$ cat src/rtl/router_pkg.sv
// Shared types and helpers for the N-master by M-slave request router.
package router_pkg;

  typedef enum logic [1:0] {
    S_IDLE = 2'd0,
    S_BUSY = 2'd1,
    S_DONE = 2'd2
  } slave_state_t;

  // Width of the per-slave round-robin pointer debug field (up to 16 masters).
  localparam int PTR_W = 4;

  function automatic int clog2_f(input int value);
    int r;
    r = 0;
    while ((1 << r) < value) r++;
    return r;
  endfunction

endpackage

$ cat src/rtl/rr_arbiter.sv
// Round-robin arbiter: one-hot grant, pointer moves past the winner when en is high.
module rr_arbiter
  import router_pkg::*;
#(
  parameter int N = 4,
  parameter int PW = (N > 1) ? clog2_f(N) : 1
) (
  input  logic          clk,
  input  logic          rst,
  input  logic [N-1:0]  req,
  input  logic          en,
  output logic [N-1:0]  gnt,
  output logic [PW-1:0] ptr
);

  logic [PW-1:0] gnt_idx;
  logic          found;

  always_comb begin
    int idx;
    idx     = 0;
    gnt     = '0;
    gnt_idx = '0;
    found   = 1'b0;
    for (int i = 0; i < N; i++) begin
      idx = int'(ptr) + i;
      if (idx >= N) idx = idx - N;
      if (!found && req[idx]) begin
        found        = 1'b1;
        gnt[idx]     = 1'b1;
        gnt_idx      = PW'(idx);
      end
    end
  end

  always_ff @(posedge clk or negedge rst) begin
    if (!rst) begin
      ptr <= '0;
    end else if (en && found) begin
      ptr <= (gnt_idx == PW'(N - 1)) ? '0 : gnt_idx + 1'b1;
    end
  end

endmodule

$ cat src/rtl/router_nxm.sv
// N-master to M-slave request router with one IDLE/BUSY/DONE engine per slave.
// Optional watchdog on stuck slaves is enabled with the ROUTER_TIMEOUT_EN macro.
module router_nxm
  import router_pkg::*;
#(
  parameter int DATA_WIDTH     = 32,
  parameter int ADDR_WIDTH     = 32,
  parameter int NUM_MASTERS    = 4,
  parameter int NUM_SLAVES     = 4,
  parameter int TIMEOUT_CYCLES = 16
) (
  input  logic                                   clk,
  input  logic                                   rst,
  input  logic [NUM_MASTERS-1:0]                 m_req,
  input  logic [NUM_MASTERS-1:0][ADDR_WIDTH-1:0] m_addr,
  input  logic [NUM_MASTERS-1:0]                 m_we,
  input  logic [NUM_MASTERS-1:0][DATA_WIDTH-1:0] m_wdata,
  output logic [NUM_MASTERS-1:0]                 m_ack,
  output logic [NUM_MASTERS-1:0][DATA_WIDTH-1:0] m_rdata,
  output logic [NUM_MASTERS-1:0]                 m_err,
  output logic [NUM_SLAVES-1:0]                  s_req,
  output logic [NUM_SLAVES-1:0][ADDR_WIDTH-1:0]  s_addr,
  output logic [NUM_SLAVES-1:0]                  s_we,
  output logic [NUM_SLAVES-1:0][DATA_WIDTH-1:0]  s_wdata,
  input  logic [NUM_SLAVES-1:0]                  s_ack,
  input  logic [NUM_SLAVES-1:0][DATA_WIDTH-1:0]  s_rdata,
  output logic [NUM_SLAVES-1:0][1:0]             slave_state,
  output logic [NUM_SLAVES-1:0][PTR_W-1:0]       rr_ptr
);

  // Handshake: a master holds m_req and its fields until a one-cycle m_ack;
  // a slave sees s_req held for the whole BUSY phase and answers with s_ack.
  localparam int SW = clog2_f(NUM_SLAVES);
  localparam int PW = (NUM_MASTERS > 1) ? clog2_f(NUM_MASTERS) : 1;

  logic [NUM_SLAVES-1:0][NUM_MASTERS-1:0] done_owner;
  logic [NUM_SLAVES-1:0]                  done_err;
  logic [NUM_SLAVES-1:0][DATA_WIDTH-1:0]  done_rdata;

  for (genvar s = 0; s < NUM_SLAVES; s++) begin : g_slave
    slave_state_t            state;
    logic [NUM_MASTERS-1:0]  hit;
    logic [NUM_MASTERS-1:0]  gnt;
    logic [NUM_MASTERS-1:0]  owner;
    logic [PW-1:0]           arb_ptr;
    logic [ADDR_WIDTH-1:0]   sel_addr, addr_q;
    logic                    sel_we, we_q;
    logic [DATA_WIDTH-1:0]   sel_wdata, wdata_q, rdata_q;
    logic                    req_q, ack_q;
`ifdef ROUTER_TIMEOUT_EN
    localparam int TW = clog2_f(TIMEOUT_CYCLES + 1);
    logic [TW-1:0]           busy_cnt;
    logic                    err_q;
`endif

    always_comb begin
      hit       = '0;
      sel_addr  = '0;
      sel_we    = 1'b0;
      sel_wdata = '0;
      for (int m = 0; m < NUM_MASTERS; m++) begin
        hit[m] = m_req[m] && (m_addr[m][ADDR_WIDTH-1 -: SW] == SW'(s));
        if (gnt[m]) begin
          sel_addr  = m_addr[m];
          sel_we    = m_we[m];
          sel_wdata = m_wdata[m];
        end
      end
    end

    // Only IDLE consults the arbiter, so a request still high in DONE waits a cycle.
    rr_arbiter #(.N(NUM_MASTERS), .PW(PW)) u_arb (
      .clk (clk),
      .rst (rst),
      .req (hit),
      .en  (state == S_IDLE),
      .gnt (gnt),
      .ptr (arb_ptr)
    );

    always_ff @(posedge clk or negedge rst) begin
      if (!rst) begin
        state   <= S_IDLE;
        owner   <= '0;
        addr_q  <= '0;
        we_q    <= 1'b0;
        wdata_q <= '0;
        rdata_q <= '0;
        req_q   <= 1'b0;
        ack_q   <= 1'b0;
`ifdef ROUTER_TIMEOUT_EN
        busy_cnt <= '0;
        err_q    <= 1'b0;
`endif
      end else begin
        case (state)
          S_IDLE: begin
            if (|hit) begin
              state   <= S_BUSY;
              owner   <= gnt;
              addr_q  <= sel_addr;
              we_q    <= sel_we;
              wdata_q <= sel_wdata;
              req_q   <= 1'b1;
`ifdef ROUTER_TIMEOUT_EN
              busy_cnt <= '0;
`endif
            end
          end
          S_BUSY: begin
            if (s_ack[s]) begin
              state   <= S_DONE;
              req_q   <= 1'b0;
              ack_q   <= 1'b1;
              rdata_q <= s_rdata[s];
            end
`ifdef ROUTER_TIMEOUT_EN
            else if (busy_cnt == TW'(TIMEOUT_CYCLES - 1)) begin
              state   <= S_DONE;
              req_q   <= 1'b0;
              ack_q   <= 1'b1;
              err_q   <= 1'b1;
              rdata_q <= '0;
            end else begin
              busy_cnt <= busy_cnt + 1'b1;
            end
`endif
          end
          S_DONE: begin
            state   <= S_IDLE;
            ack_q   <= 1'b0;
            rdata_q <= '0;
`ifdef ROUTER_TIMEOUT_EN
            err_q   <= 1'b0;
`endif
          end
          default: state <= S_IDLE;
        endcase
      end
    end

    assign s_req[s]       = req_q;
    assign s_addr[s]      = addr_q;
    assign s_we[s]        = we_q;
    assign s_wdata[s]     = wdata_q;
    assign slave_state[s] = state;
    assign rr_ptr[s]      = PTR_W'(arb_ptr);
    assign done_owner[s]  = ack_q ? owner : '0;
    assign done_rdata[s]  = rdata_q;
`ifdef ROUTER_TIMEOUT_EN
    assign done_err[s]    = err_q;
`else
    assign done_err[s]    = 1'b0;
`endif
  end

  always_comb begin
    m_ack   = '0;
    m_err   = '0;
    m_rdata = '0;
    for (int m = 0; m < NUM_MASTERS; m++) begin
      for (int s = 0; s < NUM_SLAVES; s++) begin
        if (done_owner[s][m]) begin
          m_ack[m]   = 1'b1;
          m_err[m]   = m_err[m] | done_err[s];
          m_rdata[m] = m_rdata[m] | done_rdata[s];
        end
      end
    end
  end

endmodule

$ cat config.mk
export PLATFORM = asap7
export DESIGN_NAME = router_nxm
export DESIGN_NICKNAME = d
export VERILOG_FILES = /design/src/rtl/router_pkg.sv /design/src/rtl/rr_arbiter.sv /design/src/rtl/router_nxm.sv
export SDC_FILE = /design/constraint.sdc
export NUM_CORES = 1
export LEC_CHECK = 0
export BUFFER_PORTS_ARGS = -buffer_cell BUFx2_ASAP7_75t_R
export CAP_MARGIN = 40
export CORE_MARGIN = 2
export CORE_UTILIZATION = 55
export CORNER = WC
export DETAILED_ROUTE_END_ITERATION = 16
export PLACE_DENSITY = 0.84
export SLEW_MARGIN = 40
export SYNTH_ARGS = -nofsm -noshare
export SYNTH_HDL_FRONTEND = slang
export SYNTH_SLANG_ARGS = --single-unit
$ cat constraint.sdc
# times in ps, capacitances in fF
create_clock -name clk -period 550 [get_ports clk]
set_clock_uncertainty 20 [all_clocks]
set_input_delay 0 -clock clk [delete_from_list [all_inputs] [get_ports clk]]
set_output_delay 0 -clock clk [all_outputs]
set_load 5 [all_outputs]
==> results of run 1 <==
Yosys cell counts, types with 14 or more instances:
| library cell | instances |
|---|---|
| INVx1 | 616 |
| OA31x2 | 126 |
| DFFASRHQNx1 | 423 |
| BUFx3 | 14 |
| AOI211x1 | 67 |
| AO32x1 | 129 |
| AO221x1 | 131 |
| NAND2x1 | 352 |
| OA33x2 | 256 |
| AO222x2 | 64 |
| AND2x2 | 79 |
| AOI22x1 | 67 |
| OR3x1 | 75 |
| OA221x2 | 63 |
| AND3x1 | 210 |
| AO21x1 | 156 |
| AO22x1 | 132 |
| OA21x2 | 203 |
| BUFx2 | 396 |
final timing paths:
path,startpoint,to,slack (ps),depth (start not counted)
setup / recovery,g_slave[2].u_arb.ptr[1],g_slave[2].addr_q[17],-12,7
hold / removal,m_wdata[43],g_slave[2].wdata_q[11],-3,8
setup reg to reg,g_slave[2].u_arb.ptr[1],g_slave[2].addr_q[17],-12,7
hold reg to reg,g_slave[2].addr_q[10],g_slave[2].addr_q[10],65,1
max in group asynchronous,rst,g_slave[3].wdata_q[17],367,9
min in group asynchronous,rst,g_slave[3].wdata_q[21],2,7
through the flow:
stage               instance area [sq um]  power, mW  setup TNS, ps  util (%)  hold slack (ps)
floorplan                           509.3      4.220              0         -           -48.25
global placement                    560.5      5.173              0     64.00            4.804
detailed placement                  562.5      5.223              0     64.24            4.695
CTS                                 647.0      6.034              0     73.89           -108.9
global route                        728.3      6.622         -160.9     83.17           -1.981
finish                              728.3      6.621         -218.1     83.17           -2.666
layout make-up:
class,count,area [sq um]
Clock buffer,38,10.06
Clock inverter,10,0.8019
Fill cell,2678,147.3
Inverter,618,27.06
Multi-Input combinational cell,2191,270.2
Sequential cell,423,160.4
Tap cell,273,7.961
Tie cell,439,19.20
Timing Repair Buffer,3065,232.7
tightest hold or removal path, stage by stage:
cell	delay, ps
BUFx2	23
BUFx2	26
BUFx2	26
BUFx2	27
BUFx2	33
INVx1	15
OA221x2	27
AOI22x1	13
power groups by stage:
stage	clock, mW	sequential (mW)	combinational [mW]
floorplan	0	1.57	2.65
global placement	0	1.67	3.50
detailed placement	0	1.66	3.56
CTS	0.577	1.65	3.81
global route	0.604	1.72	4.30
finish	0.601	1.73	4.29
flip-flops by register name, indices dropped and copies added, names as in the netlist:
register           cells
g_slave.state          8
g_slave.we_q           4
g_slave.u_arb.ptr      8
g_slave.ack_q          4
g_slave.owner         16
g_slave.wdata_q      128
g_slave.addr_q       123
g_slave.rdata_q      128
g_slave.req_q          4
timing repair:
item                       CTS  global route
cloned                       0             1
pin swaps                    0             1
hold endpoints to repair   833           393
setup buffers                7             6
setup endpoints to repair  116           124
hold buffers               998          1052
kinds of logic (layout without fill, tap and decap cells):
logic type,count (synthesis),count (layout),share of synthesized area [%]
buf+inv,1047,3731,12.16
compound gates,1432,1432,41.36
simple gates,759,759,13.75
flops,423,423,32.71
other cells,2,439,0.01784
metal layers:
metal | share of wire (%) | vias up | GRT usage [%]
M1 | - | 19500 | -
M2 | 19 | 30530 | 41.51
M3 | 43 | 12920 | 40.70
M4 | 23 | 4308 | 12.15
M5 | 13 | 515 | 9.444
M6 | 1.2 | 82 | 0.07413
M7 | 0.82 | - | 0.3526
==> impl_summary.txt, run 1 <==
----------------------------------------------------
[Outcome]
  Run status ... complete, but fails checks
  Violations in the final reports ... hold timing, setup timing

[Worst setup path]
  Worst endpoint required time ... 640 ps
  Buffering stage count on the worst path with inverters included ... 3
  Critical path arrival ... 652 ps
  Worst setup path class ... reg -> reg
  Cell at the slowest stage of the critical path ... DFFASRHQNx1
  Family of cells with the greatest summed delay on the critical path ... buffers and inverters
  Nature of the critical path startpoint ... register
  Sequence of cells on the critical path ... INVx1 > BUFx2 > AO22x1 > AND3x1 > BUFx2 > AOI211x1 > AOI22x1
  Cell seen most often among critical-path stages ... BUFx2
  Endpoint type of the worst setup path ... register
  Peak fanout along the critical path ... 10
  Delay of the slowest cell on the worst path ... 115 ps

[Route]
  DRC ... 0
  Number of detailed-routing iterations run before antenna repair ... 6
  Wire length on M2 ... 5.208 mm
  Vias/cell ... 9.615
  Routed wire length on M4 ... 6.432 mm
  Iteration-0 DRC Markers ... 3,605
  Number of nets still failing antenna checks after routing ... 0
  Vias after detailed routing ... 67,860
  M3 wire length ... 12.09 mm
  Mean routed wirelength per cell ... 3.963 um
  Post-detailed-routing wire length ... 27.96 mm

[Final layout]
  Commonest non-fill, non-tap cell in the layout ... BUFx2
  Synthesis-to-finish area growth ... 48.57%
  Number of nets in the layout ... 7,163
  Ant diodes ... 0
  Layout cell share with drive strength beyond 1 ... 57.90%
  Number of standard cells in the layout, taps in and fillers out ... 7,057
  Commonest non-fill, non-tap cells in the layout ... BUFx2 (2,911), INVx1 (616), DFFASRHQNx1 (423), TIEHIx1 (423), NAND2x1 (352)

[Power]
  Proportion of power drawn by the clock network ... 9.1%
  Pint ... 3.298 mW
  Relative contribution of sequential cells to total power ... 26.1%
  Pwr Density ... 9091 mW/mm^2
  Worst supply voltage drop on vdd ... 4.648 mV
  Static power due to leakage ... 7976 nW
  Combinational power share ... 64.8%
  Proportion of total power due to net switching ... 50.07%
  Switching power of the nets ... 3.315 mW

[Floorplan]
  Standard-cell row count ... 109
  Die width ... 33.85 um
  Area of the core region ... 875.7 sq um
  Height of the die ... 33.85 um
  Total die area ... 0.001146 sq mm
  Number of ports placed on the die boundary ... 822
  Effective utilization at floorplan ... 55.98%

[Global route]
  Total routing usage reported by global routing ... 21.05%
  Global-route wire length before repair ... 30.18 mm
  Largest net degree at the start of global routing ... 60
  Number of global-route vias before repair ... 47,630
  Remaining Overflow, GRT ... 0

[Synth]
  Total number of yosys warnings ... 1
  Ys flop type ... DFFASRHQNx1
  Synth area leaders ... DFFASRHQNx1 (33%), OA33x2 (7.6%), NAND2x1 (6.3%)
  Mean area per synthesized cell ... 0.1338 sq um
  Proportion of register bits with asynchronous set or reset after synthesis ... 100.0%
  Post-Synthesis Cell Area ... 490.2 sq um
  Number of distinct standard cells referenced by the synthesized netlist ... 38
  Library cell with the largest summed area after synthesis ... DFFASRHQNx1
  Post-synthesis sequential area ratio ... 32.71%
  Area share of the largest cell type after synthesis ... 32.71%
  Post-synthesis sequential element count ... 423
  Count of mapped cells out of synthesis ... 3,663

[Timing]
  Least-Margin Pin Slew ... 207.2 ps
  Slew margin rel. ... 35.24%
  Count of pins over their slew limit ... 0
  Least setup slack across all paths after layout ... -12.41 ps
  Final hold violations ... 1
  Setup-violating endpoint count in the final report ... 51
  RSZ-0062 raised after global routing ... true
  Max Freq ... 1778 MHz
  Share of the clock period used by the worst path after layout ... 102.3%
  Time the worst path needs with I/O delays and setup ... 562.4 ps
  Hold_ws ... -2.666 ps

[Clock tree]
  CTS Buf Count ... 27
  Depth of the CTS H-tree ... 1
  Clock root buffer ... BUFx8
  Total number of clock tree sinks ... 423
  Clock slew seen by the registers of the worst setup and hold paths ... 26 ps
  CTS tree ... done
  Clock insertion delay at the later pin of the skew report ... 149 ps
  Worst-case clock buffer depth ... 3

[Run]
  Total of max-cap violations ... 0

[Hold path]
  Hold Path Class ... in -> reg

[Placement]
  Cell Count Post-Placement ... 4,932
  Post-DP HPWL ... 14.00 mm
  Number of buffers inserted by port buffering ... 805
  Final estimated routing congestion in global placement ... 0.6409
  Setup Slack @ Placement ... 25.17 ps

----------------------------------------------------
Note: power is estimated with default switching activity, not from simulation.
==> inputs of run 2 (changes only) <==
Settings changed: CORE_ASPECT_RATIO set to 1.5, CORE_UTILIZATION 55 to 51, PLACE_DENSITY 0.84 to 0.82.
Clock period 550 ps to 481 ps, I/O delays scaled along.
==> run 2 against run 1 <==
Net effect:
- the flow still finishes with violations (hold timing, setup timing)
- via count decreased by 0.15%
- die area up 7.4%
- register-to-register slack worse by 25 ps
- clock power grew 10%
- setup slack got worse by 33 ps
- combinational power is 18% higher
- critical path type is now reg -> out
- largest power group unchanged
==> impl_summary.txt, run 2 (same netlist as run 1, synthesis figures left out) <==
----------------------------------------------------
[Outcome]
  Run status ... complete, but fails checks (unchanged)
  Violations in the final reports ... hold timing, setup timing (unchanged)

[Final layout]
  Layout cell share with drive strength beyond 1 ... 57.98% (was 57.90%)
  Commonest non-fill, non-tap cell in the layout ... BUFx2 (unchanged)
  Number of nets in the layout ... 7,093 (was 7,163)
  Ant diodes ... 0 (unchanged)
  Commonest non-fill, non-tap cells in the layout ... BUFx2 (2,651), INVx1 (610), DFFASRHQNx1 (423), TIEHIx1 (423), NAND2x1 (333) (was BUFx2 (2,911), INVx1 (616), DFFASRHQNx1 (423), TIEHIx1 (423), NAND2x1 (352))
  Flip-flop and latch area ... 160.4 sq um (unchanged)
  Footprint of the multi-input gates ... 271.5 sq um (was 270.2 sq um)
  Number of standard cells in the layout, taps in and fillers out ... 7,064 (was 7,057)
  Largest registers ... g_slave.rdata_q (128), g_slave.wdata_q (128), g_slave.addr_q (123) (unchanged)
  Synthesis-to-finish area growth ... 50.46% (was 48.57%)
  # fillers ... 2,737 (was 2,678)

[Floorplan]
  Area of the core region ... 953.2 sq um (was 875.7 sq um)
  Height of the die ... 41.97 um (was 33.85 um)
  Die width ... 29.31 um (was 33.85 um)
  Effective utilization at floorplan ... 51.43% (was 55.98%)
  Number of ports placed on the die boundary ... 822 (unchanged)
  Standard-cell row count ... 140 (was 109)
  Total die area ... 0.001230 sq mm (was 0.001146 sq mm)

[Worst setup path]
  Nature of the critical path startpoint ... register (unchanged)
  Worst endpoint required time ... 461 ps (was 640 ps)
  Capturing point of the worst reg2reg path ... g_slave[0].addr_q[26] (was g_slave[2].addr_q[17])
  Cell depth of the worst flop-to-flop path ... 7 (unchanged)
  Peak fanout along the critical path ... 6 (was 10)
  Worst setup path class ... reg -> out (was reg -> reg)
  Origin of the critical flop-to-flop path ... g_slave[0].u_arb.ptr[1] (was g_slave[2].u_arb.ptr[1])
  Minimum setup slack among reg-to-reg paths ... -38 ps (was -12 ps)
  Critical path arrival ... 507 ps (was 652 ps)
  Endpoint type of the worst setup path ... output pin (was register)

[Global route]
  Largest net degree at the start of global routing ... 68 (was 60)
  Number of global-route vias before repair ... 48,550 (was 47,630)
  Total routing usage reported by global routing ... 20.67% (was 21.05%)
  Remaining Overflow, GRT ... 0 (unchanged)
  Global-route wire length before repair ... 31.51 mm (was 30.18 mm)

[Placement]
  Post-DP HPWL ... 14.80 mm (was 14.00 mm)
  Cell Count Post-Placement ... 5,103 (was 4,932)
  Final estimated routing congestion in global placement ... 0.6608 (was 0.6409)
  Number of buffers inserted by port buffering ... 805 (unchanged)

[Timing]
  Least setup slack across all paths after layout ... -45.71 ps (was -12.41 ps)
  Max Freq ... 1899 MHz
  Setup-violating endpoint count in the final report ... 379 (was 51)
  Final hold violations ... 1 (unchanged)
  Least-Margin Pin Slew ... 226.5 ps (was 207.2 ps)
  Share of the clock period used by the worst path after layout ... 109.5%
  Hold_ws ... -0.9861 ps (was -2.666 ps)
  Slew margin rel. ... 29.22% (was 35.24%)
  RSZ-0062 raised after global routing ... true (unchanged)
  Count of pins over their slew limit ... 0 (unchanged)
  Time the worst path needs with I/O delays and setup ... 526.7 ps

[Route]
  DRC ... 0 (unchanged)
  Iteration-0 DRC Markers ... 3,795 (was 3,605)
  Wire length on M2 ... 5.430 mm (was 5.208 mm)
  Vias after detailed routing ... 67,750 (was 67,860)
  Number of detailed-routing iterations run before antenna repair ... 7 (was 6)
  Mean routed wirelength per cell ... 4.032 um (was 3.963 um)
  M3 wire length ... 12.08 mm (was 12.09 mm)
  Routed wire length on M4 ... 6.959 mm (was 6.432 mm)
  Vias/cell ... 9.591 (was 9.615)
  Number of nets still failing antenna checks after routing ... 0 (unchanged)
  Post-detailed-routing wire length ... 28.49 mm (was 27.96 mm)

[Run]
  Total of max-cap violations ... 0 (unchanged)

[Hold path]
  Hold Crit Endpoint ... g_slave[2].addr_q[25] (was g_slave[2].wdata_q[11])
  Hold Path Class ... in -> reg (unchanged)
  Startpoint of the most critical hold path ... m_addr[25] (was m_wdata[43])
  Hold path cells ... 7 (was 8)

[Power]
  Worst supply voltage drop on vdd ... 7.302 mV (was 4.648 mV)
  Pwr Density ... 10,460 mW/mm^2 (was 9091 mW/mm^2)
  Overall power consumption ... 7.712 mW (was 6.621 mW)
  Static power due to leakage ... 8289 nW (was 7976 nW)

[Clock tree]
  Depth of the CTS H-tree ... 1 (unchanged)
  CTS Buf Count ... 25 (was 27)
  CTS tree ... done (unchanged)
  Total number of clock tree sinks ... 423 (unchanged)
  Clock root buffer ... BUFx8 (unchanged)
  Worst-case clock buffer depth ... 3 (unchanged)
  Clock slew seen by the registers of the worst setup and hold paths ... 26 ps (about the same)
  Clock insertion delay at the later pin of the skew report ... 149 ps (about the same)

----------------------------------------------------
## run 2: worst max path at each step
stage | from | end | slack, ps | depth (start not counted)
finish | g_slave[0].ack_q | m_rdata[96] | -46 | 6
global route | g_slave[0].ack_q | m_rdata[96] | -47 | 6
CTS | g_slave[0].ack_q | m_rdata[8] | -21 | 5
detailed placement | g_slave[2].u_arb.ptr[1] | g_slave[2].wdata_q[11] | -20 | 7
global placement | g_slave[2].u_arb.ptr[1] | g_slave[2].addr_q[16] | -12 | 7
floorplan | g_slave[0].u_arb.ptr[1] | g_slave[0].addr_q[0] | -7 | 9
## run 2: layer usage
metal	GRT usage, %	part of all wire [%]	up-vias
M5	6.858	12	642
M2	38.89	19	30130
M7	0.4585	0.55	-
M1	-	-	19360
M4	13.81	24	4357
M6	0.2857	1.7	71
M3	41.70	42	13190
## run 2: metrics by stage
| step | instance area [sq um] | worst slack, ps | TNS (ps) | util [%] | hold WS [ps] |
|---|---|---|---|---|---|
| floorplan | 510.2 | -6.764 | -486.0 | - | -48.25 |
| global placement | 572.6 | -11.88 | -190.2 | 60.07 | -0.6262 |
| detailed placement | 573.9 | -20.42 | -353.4 | 60.21 | -5.571 |
| CTS | 666.8 | -20.91 | -1853 | 69.95 | -83.54 |
| global route | 737.6 | -46.71 | -7573 | 77.38 | 0.5603 |
| finish | 737.6 | -45.71 | -6829 | 77.38 | -0.9861 |
## run 2: what timing repair did
action	CTS	global route
cloned	3	16
hold buffers	1036	824
setup endpoints to repair	277	353
setup buffers	14	18
pin swaps	10	60
hold endpoints to repair	833	346
## run 2: area by class of cell
class	instances	share of cell area [%]
inverter	618	3.692
multi-input combinational	2191	36.80
clock inverter	9	0.1067
tie	439	2.603
clock buffer	36	1.289
sequential	423	21.74
tap	351	1.388
timing repair buffer	2997	32.38
## run 2: power breakdown
| part | switching [mW] | internal (mW) | total [mW] | leakage (nW) |
|---|---|---|---|---|
| Combinational | 2.98 | 2.07 | 5.06 | 7050 |
| Sequential | 0.536 | 1.45 | 1.99 | 1020 |
| Clock | 0.329 | 0.333 | 0.662 | 216 |
| Total | 3.85 | 3.85 | 7.71 | 8290 |
## run 2: critical path, cell delays in order (launching register included)
cell and delay [ps]:
DFFASRHQNx1 107, BUFx3 45, BUFx6f 33, BUFx6f 32, OA33x2 66, NAND2x2 35, BUFx6f 37
==> inputs of run 3 (changes only) <==
Settings changed: CORE_UTILIZATION 51 to 55, PLACE_DENSITY 0.82 to 0.84.
Clock period 481 ps to 620 ps, I/O delays scaled along.
==> run 3 against run 2 <==
Net effect:
- register-to-register slack better by 20 ps
- cell count up 1.5%
- critical path type is now reg -> reg
- via count up 2.6%
- cell area about the same
- global-route usage up 0.73 points
- the run still ends with hold timing, setup timing unresolved
- non-clock buffer count up 189
- highest routed layer unchanged
- critical path depth up 4
==> impl_summary.txt, run 3 (same netlist as run 1, synthesis figures left out) <==
----------------------------------------------------
[Global route]
  Total routing usage reported by global routing ... 21.40% (was 20.67%)
  Remaining Overflow, GRT ... 0 (unchanged)
  Global-route wire length before repair ... 30.46 mm (was 31.51 mm)
  Largest net degree at the start of global routing ... 95 (was 68)
  Number of global-route vias before repair ... 47,720 (was 48,550)

[Timing]
  Least-Margin Pin Slew ... 219.5 ps (was 226.5 ps)
  Hold_ws ... -0.8015 ps (was -0.9861 ps)
  Setup TNS ... -124.4 ps (was -6829 ps)
  Setup-violating endpoint count in the final report ... 29 (was 379)
  Least setup slack across all paths after layout ... -17.86 ps (was -45.71 ps)
  Max Freq ... 1568 MHz
  Count of pins over their slew limit ... 0 (unchanged)
  Time the worst path needs with I/O delays and setup ... 637.9 ps
  Share of the clock period used by the worst path after layout ... 102.9%
  Final hold violations ... 1 (unchanged)
  Slew margin rel. ... 31.40% (was 29.22%)

[Clock tree]
  Clock insertion delay at the later pin of the skew report ... 146 ps (was 149 ps)
  Worst-case clock buffer depth ... 3 (unchanged)
  CTS Buf Count ... 25 (unchanged)
  Clock slew seen by the registers of the worst setup and hold paths ... 27 ps (was 26 ps)
  Total number of clock tree sinks ... 423 (unchanged)
  Clock root buffer ... BUFx8 (unchanged)
  Depth of the CTS H-tree ... 1 (unchanged)
  CTS tree ... done (unchanged)

[Floorplan]
  Total die area ... 0.001151 sq mm (was 0.001230 sq mm)
  Area of the core region ... 879.2 sq um (was 953.2 sq um)
  Effective utilization at floorplan ... 55.76% (was 51.43%)
  Die width ... 28.38 um (was 29.31 um)
  Standard-cell row count ... 134 (was 140)
  Height of the die ... 40.56 um (was 41.97 um)
  Number of ports placed on the die boundary ... 822 (unchanged)

[Route]
  Number of nets still failing antenna checks after routing ... 0 (unchanged)
  Number of detailed-routing iterations run before antenna repair ... 6 (was 7)
  Iteration-0 DRC Markers ... 4,160 (was 3,795)
  Post-detailed-routing wire length ... 28.88 mm (was 28.49 mm)
  Mean routed wirelength per cell ... 4.029 um (was 4.032 um)
  Vias after detailed routing ... 69,530 (was 67,750)
  DRC ... 0 (unchanged)
  Vias/cell ... 9.700 (was 9.591)

[Worst setup path]
  Family of cells with the greatest summed delay on the critical path ... buffers and inverters (unchanged)
  Worst setup path class ... reg -> reg (was reg -> out)
  Nature of the critical path startpoint ... register (unchanged)
  Path length in cells of the critical path ... 10 (was 6)
  Cell seen most often among critical-path stages ... BUFx2 (was BUFx6f)
  Buffering stage count on the worst path with inverters included ... 5 (was 4)
  Sequence of cells on the critical path ... INVx1 > OR3x1 > AO21x1 > AND3x1 > BUFx5 > AO221x1 > BUFx2 > OA31x2 > BUFx2 > BUFx2 (was BUFx3 > BUFx6f > BUFx6f > OA33x2 > NAND2x2 > BUFx6f)
  Endpoint type of the worst setup path ... register (was output pin)
  Cell at the slowest stage of the critical path ... DFFASRHQNx1 (unchanged)
  Delay of the slowest cell on the worst path ... 118 ps (was 107 ps)
  Critical path arrival ... 730 ps (was 507 ps)
  Cell depth of the worst flop-to-flop path ... 10 (was 7)
  Peak fanout along the critical path ... 46 (was 6)
  Worst endpoint required time ... 712 ps (was 461 ps)

[Final layout]
  # fillers ... 2,275 (was 2,737)
  Number of nets in the layout ... 7,282 (was 7,093)
  Finished Core Util ... 83.88% (was 77.38%)
  Number of standard cells in the layout, taps in and fillers out ... 7,168 (was 7,064)
  Post-route cell area ... 737.4 sq um (was 737.6 sq um)
  Commonest non-fill, non-tap cells in the layout ... BUFx2 (3,049), INVx1 (616), DFFASRHQNx1 (423), TIEHIx1 (423), NAND2x1 (352) (was BUFx2 (2,651), INVx1 (610), DFFASRHQNx1 (423), TIEHIx1 (423), NAND2x1 (333))
  Synthesis-to-finish area growth ... 50.42% (was 50.46%)
  Largest registers ... g_slave.rdata_q (128), g_slave.wdata_q (128), g_slave.addr_q (123) (unchanged)
  Ant diodes ... 0 (unchanged)
  Layout cell share with drive strength beyond 1 ... 58.61% (was 57.98%)
  Commonest non-fill, non-tap cell in the layout ... BUFx2 (unchanged)

[Outcome]
  Violations in the final reports ... hold timing, setup timing (unchanged)
  Run status ... complete, but fails checks (unchanged)

[Placement]
  Number of buffers inserted by port buffering ... 805 (unchanged)
  Setup Slack @ Placement ... 44.43 ps (was -20.42 ps)
  Cell area reported after detailed placement ... 560.6 sq um (was 573.9 sq um)
  Cell Count Post-Placement ... 4,909 (was 5,103)
  Final estimated routing congestion in global placement ... 0.6814 (was 0.6608)
  Post-DP HPWL ... 14.51 mm (was 14.80 mm)

[Power]
  Pwr Density ... 8212 mW/mm^2 (was 10,460 mW/mm^2)
  Overall power consumption ... 6.055 mW (was 7.712 mW)
  Worst supply voltage drop on vdd ... 3.894 mV (was 7.302 mV)
  Static power due to leakage ... 8147 nW (was 8289 nW)

[Hold path]
  Hold Path Class ... in -> reg (unchanged)
  Hold path cells ... 7 (unchanged)

[Run]
  Total of max-cap violations ... 0 (unchanged)

----------------------------------------------------
run 3: cell count changes in the layout (fill, tap and decap cells not counted), sizes merged:
cell and change:
INV +1, BUF +184, CKINVDC +2
run 3: what timing repair did:
item,in CTS,in global routing
hold endpoints to repair,833,396
hold buffers,991,1196
endpoints found under the setup margin,0,43
setup buffers,0,2
run 3: worst paths after layout:
path | from | endpoint | slack [ps]
min in group asynchronous | rst | g_slave[0].rdata_q[29] | 12
max in group asynchronous | rst | g_slave[3].wdata_q[7] | 274
worst min register to register | g_slave[1].addr_q[30] | g_slave[1].addr_q[30] | 62
worst max register to register | g_slave[1].u_arb.ptr[1] | g_slave[1].wdata_q[12] | -18
worst min-delay path | s_rdata[26] | g_slave[0].rdata_q[26] | -0.8
worst max-delay path | g_slave[1].u_arb.ptr[1] | g_slave[1].wdata_q[12] | -18
run 3: final cells by class:
type                            instances  area (sq um)  share of cell area, %
Sequential cell                       423         160.4                  21.75
Timing Repair Buffer                 3186         242.4                  32.87
Clock inverter                         12         1.837                 0.2491
Tie cell                              439         19.20                  2.604
Tap cell                              268         7.815                  1.060
Multi-Input combinational cell       2191         270.2                  36.64
Clock buffer                           31         8.588                  1.165
Inverter                              618         27.06                  3.670
run 3: worst register-to-register path: stages (launching register included):
cell         delay [ps]
DFFASRHQNx1         118
INVx1                48
OR3x1                47
AO21x1               35
AND3x1               40
BUFx5                78
AO221x1              83
BUFx2                36
OA31x2               45
BUFx2                29
BUFx2                26
run 3: per-layer routing:
layer	vias up	global-route usage, %	routed length (um)
M3	13730	42.42	12110
M5	742	8.135	3593
M1	19730	-	-
M2	30660	39.80	5300
M7	-	0.7023	150
M6	74	0.1177	505
M4	4592	14.70	7222
run 3: power by group:
part | switching, mW | internal (mW) | leakage (nW)
Sequential | 0.435 | 1.13 | 1020
Clock | 0.267 | 0.241 | 211
Combinational | 2.34 | 1.63 | 6910
Total | 3.05 | 3.00 | 8150
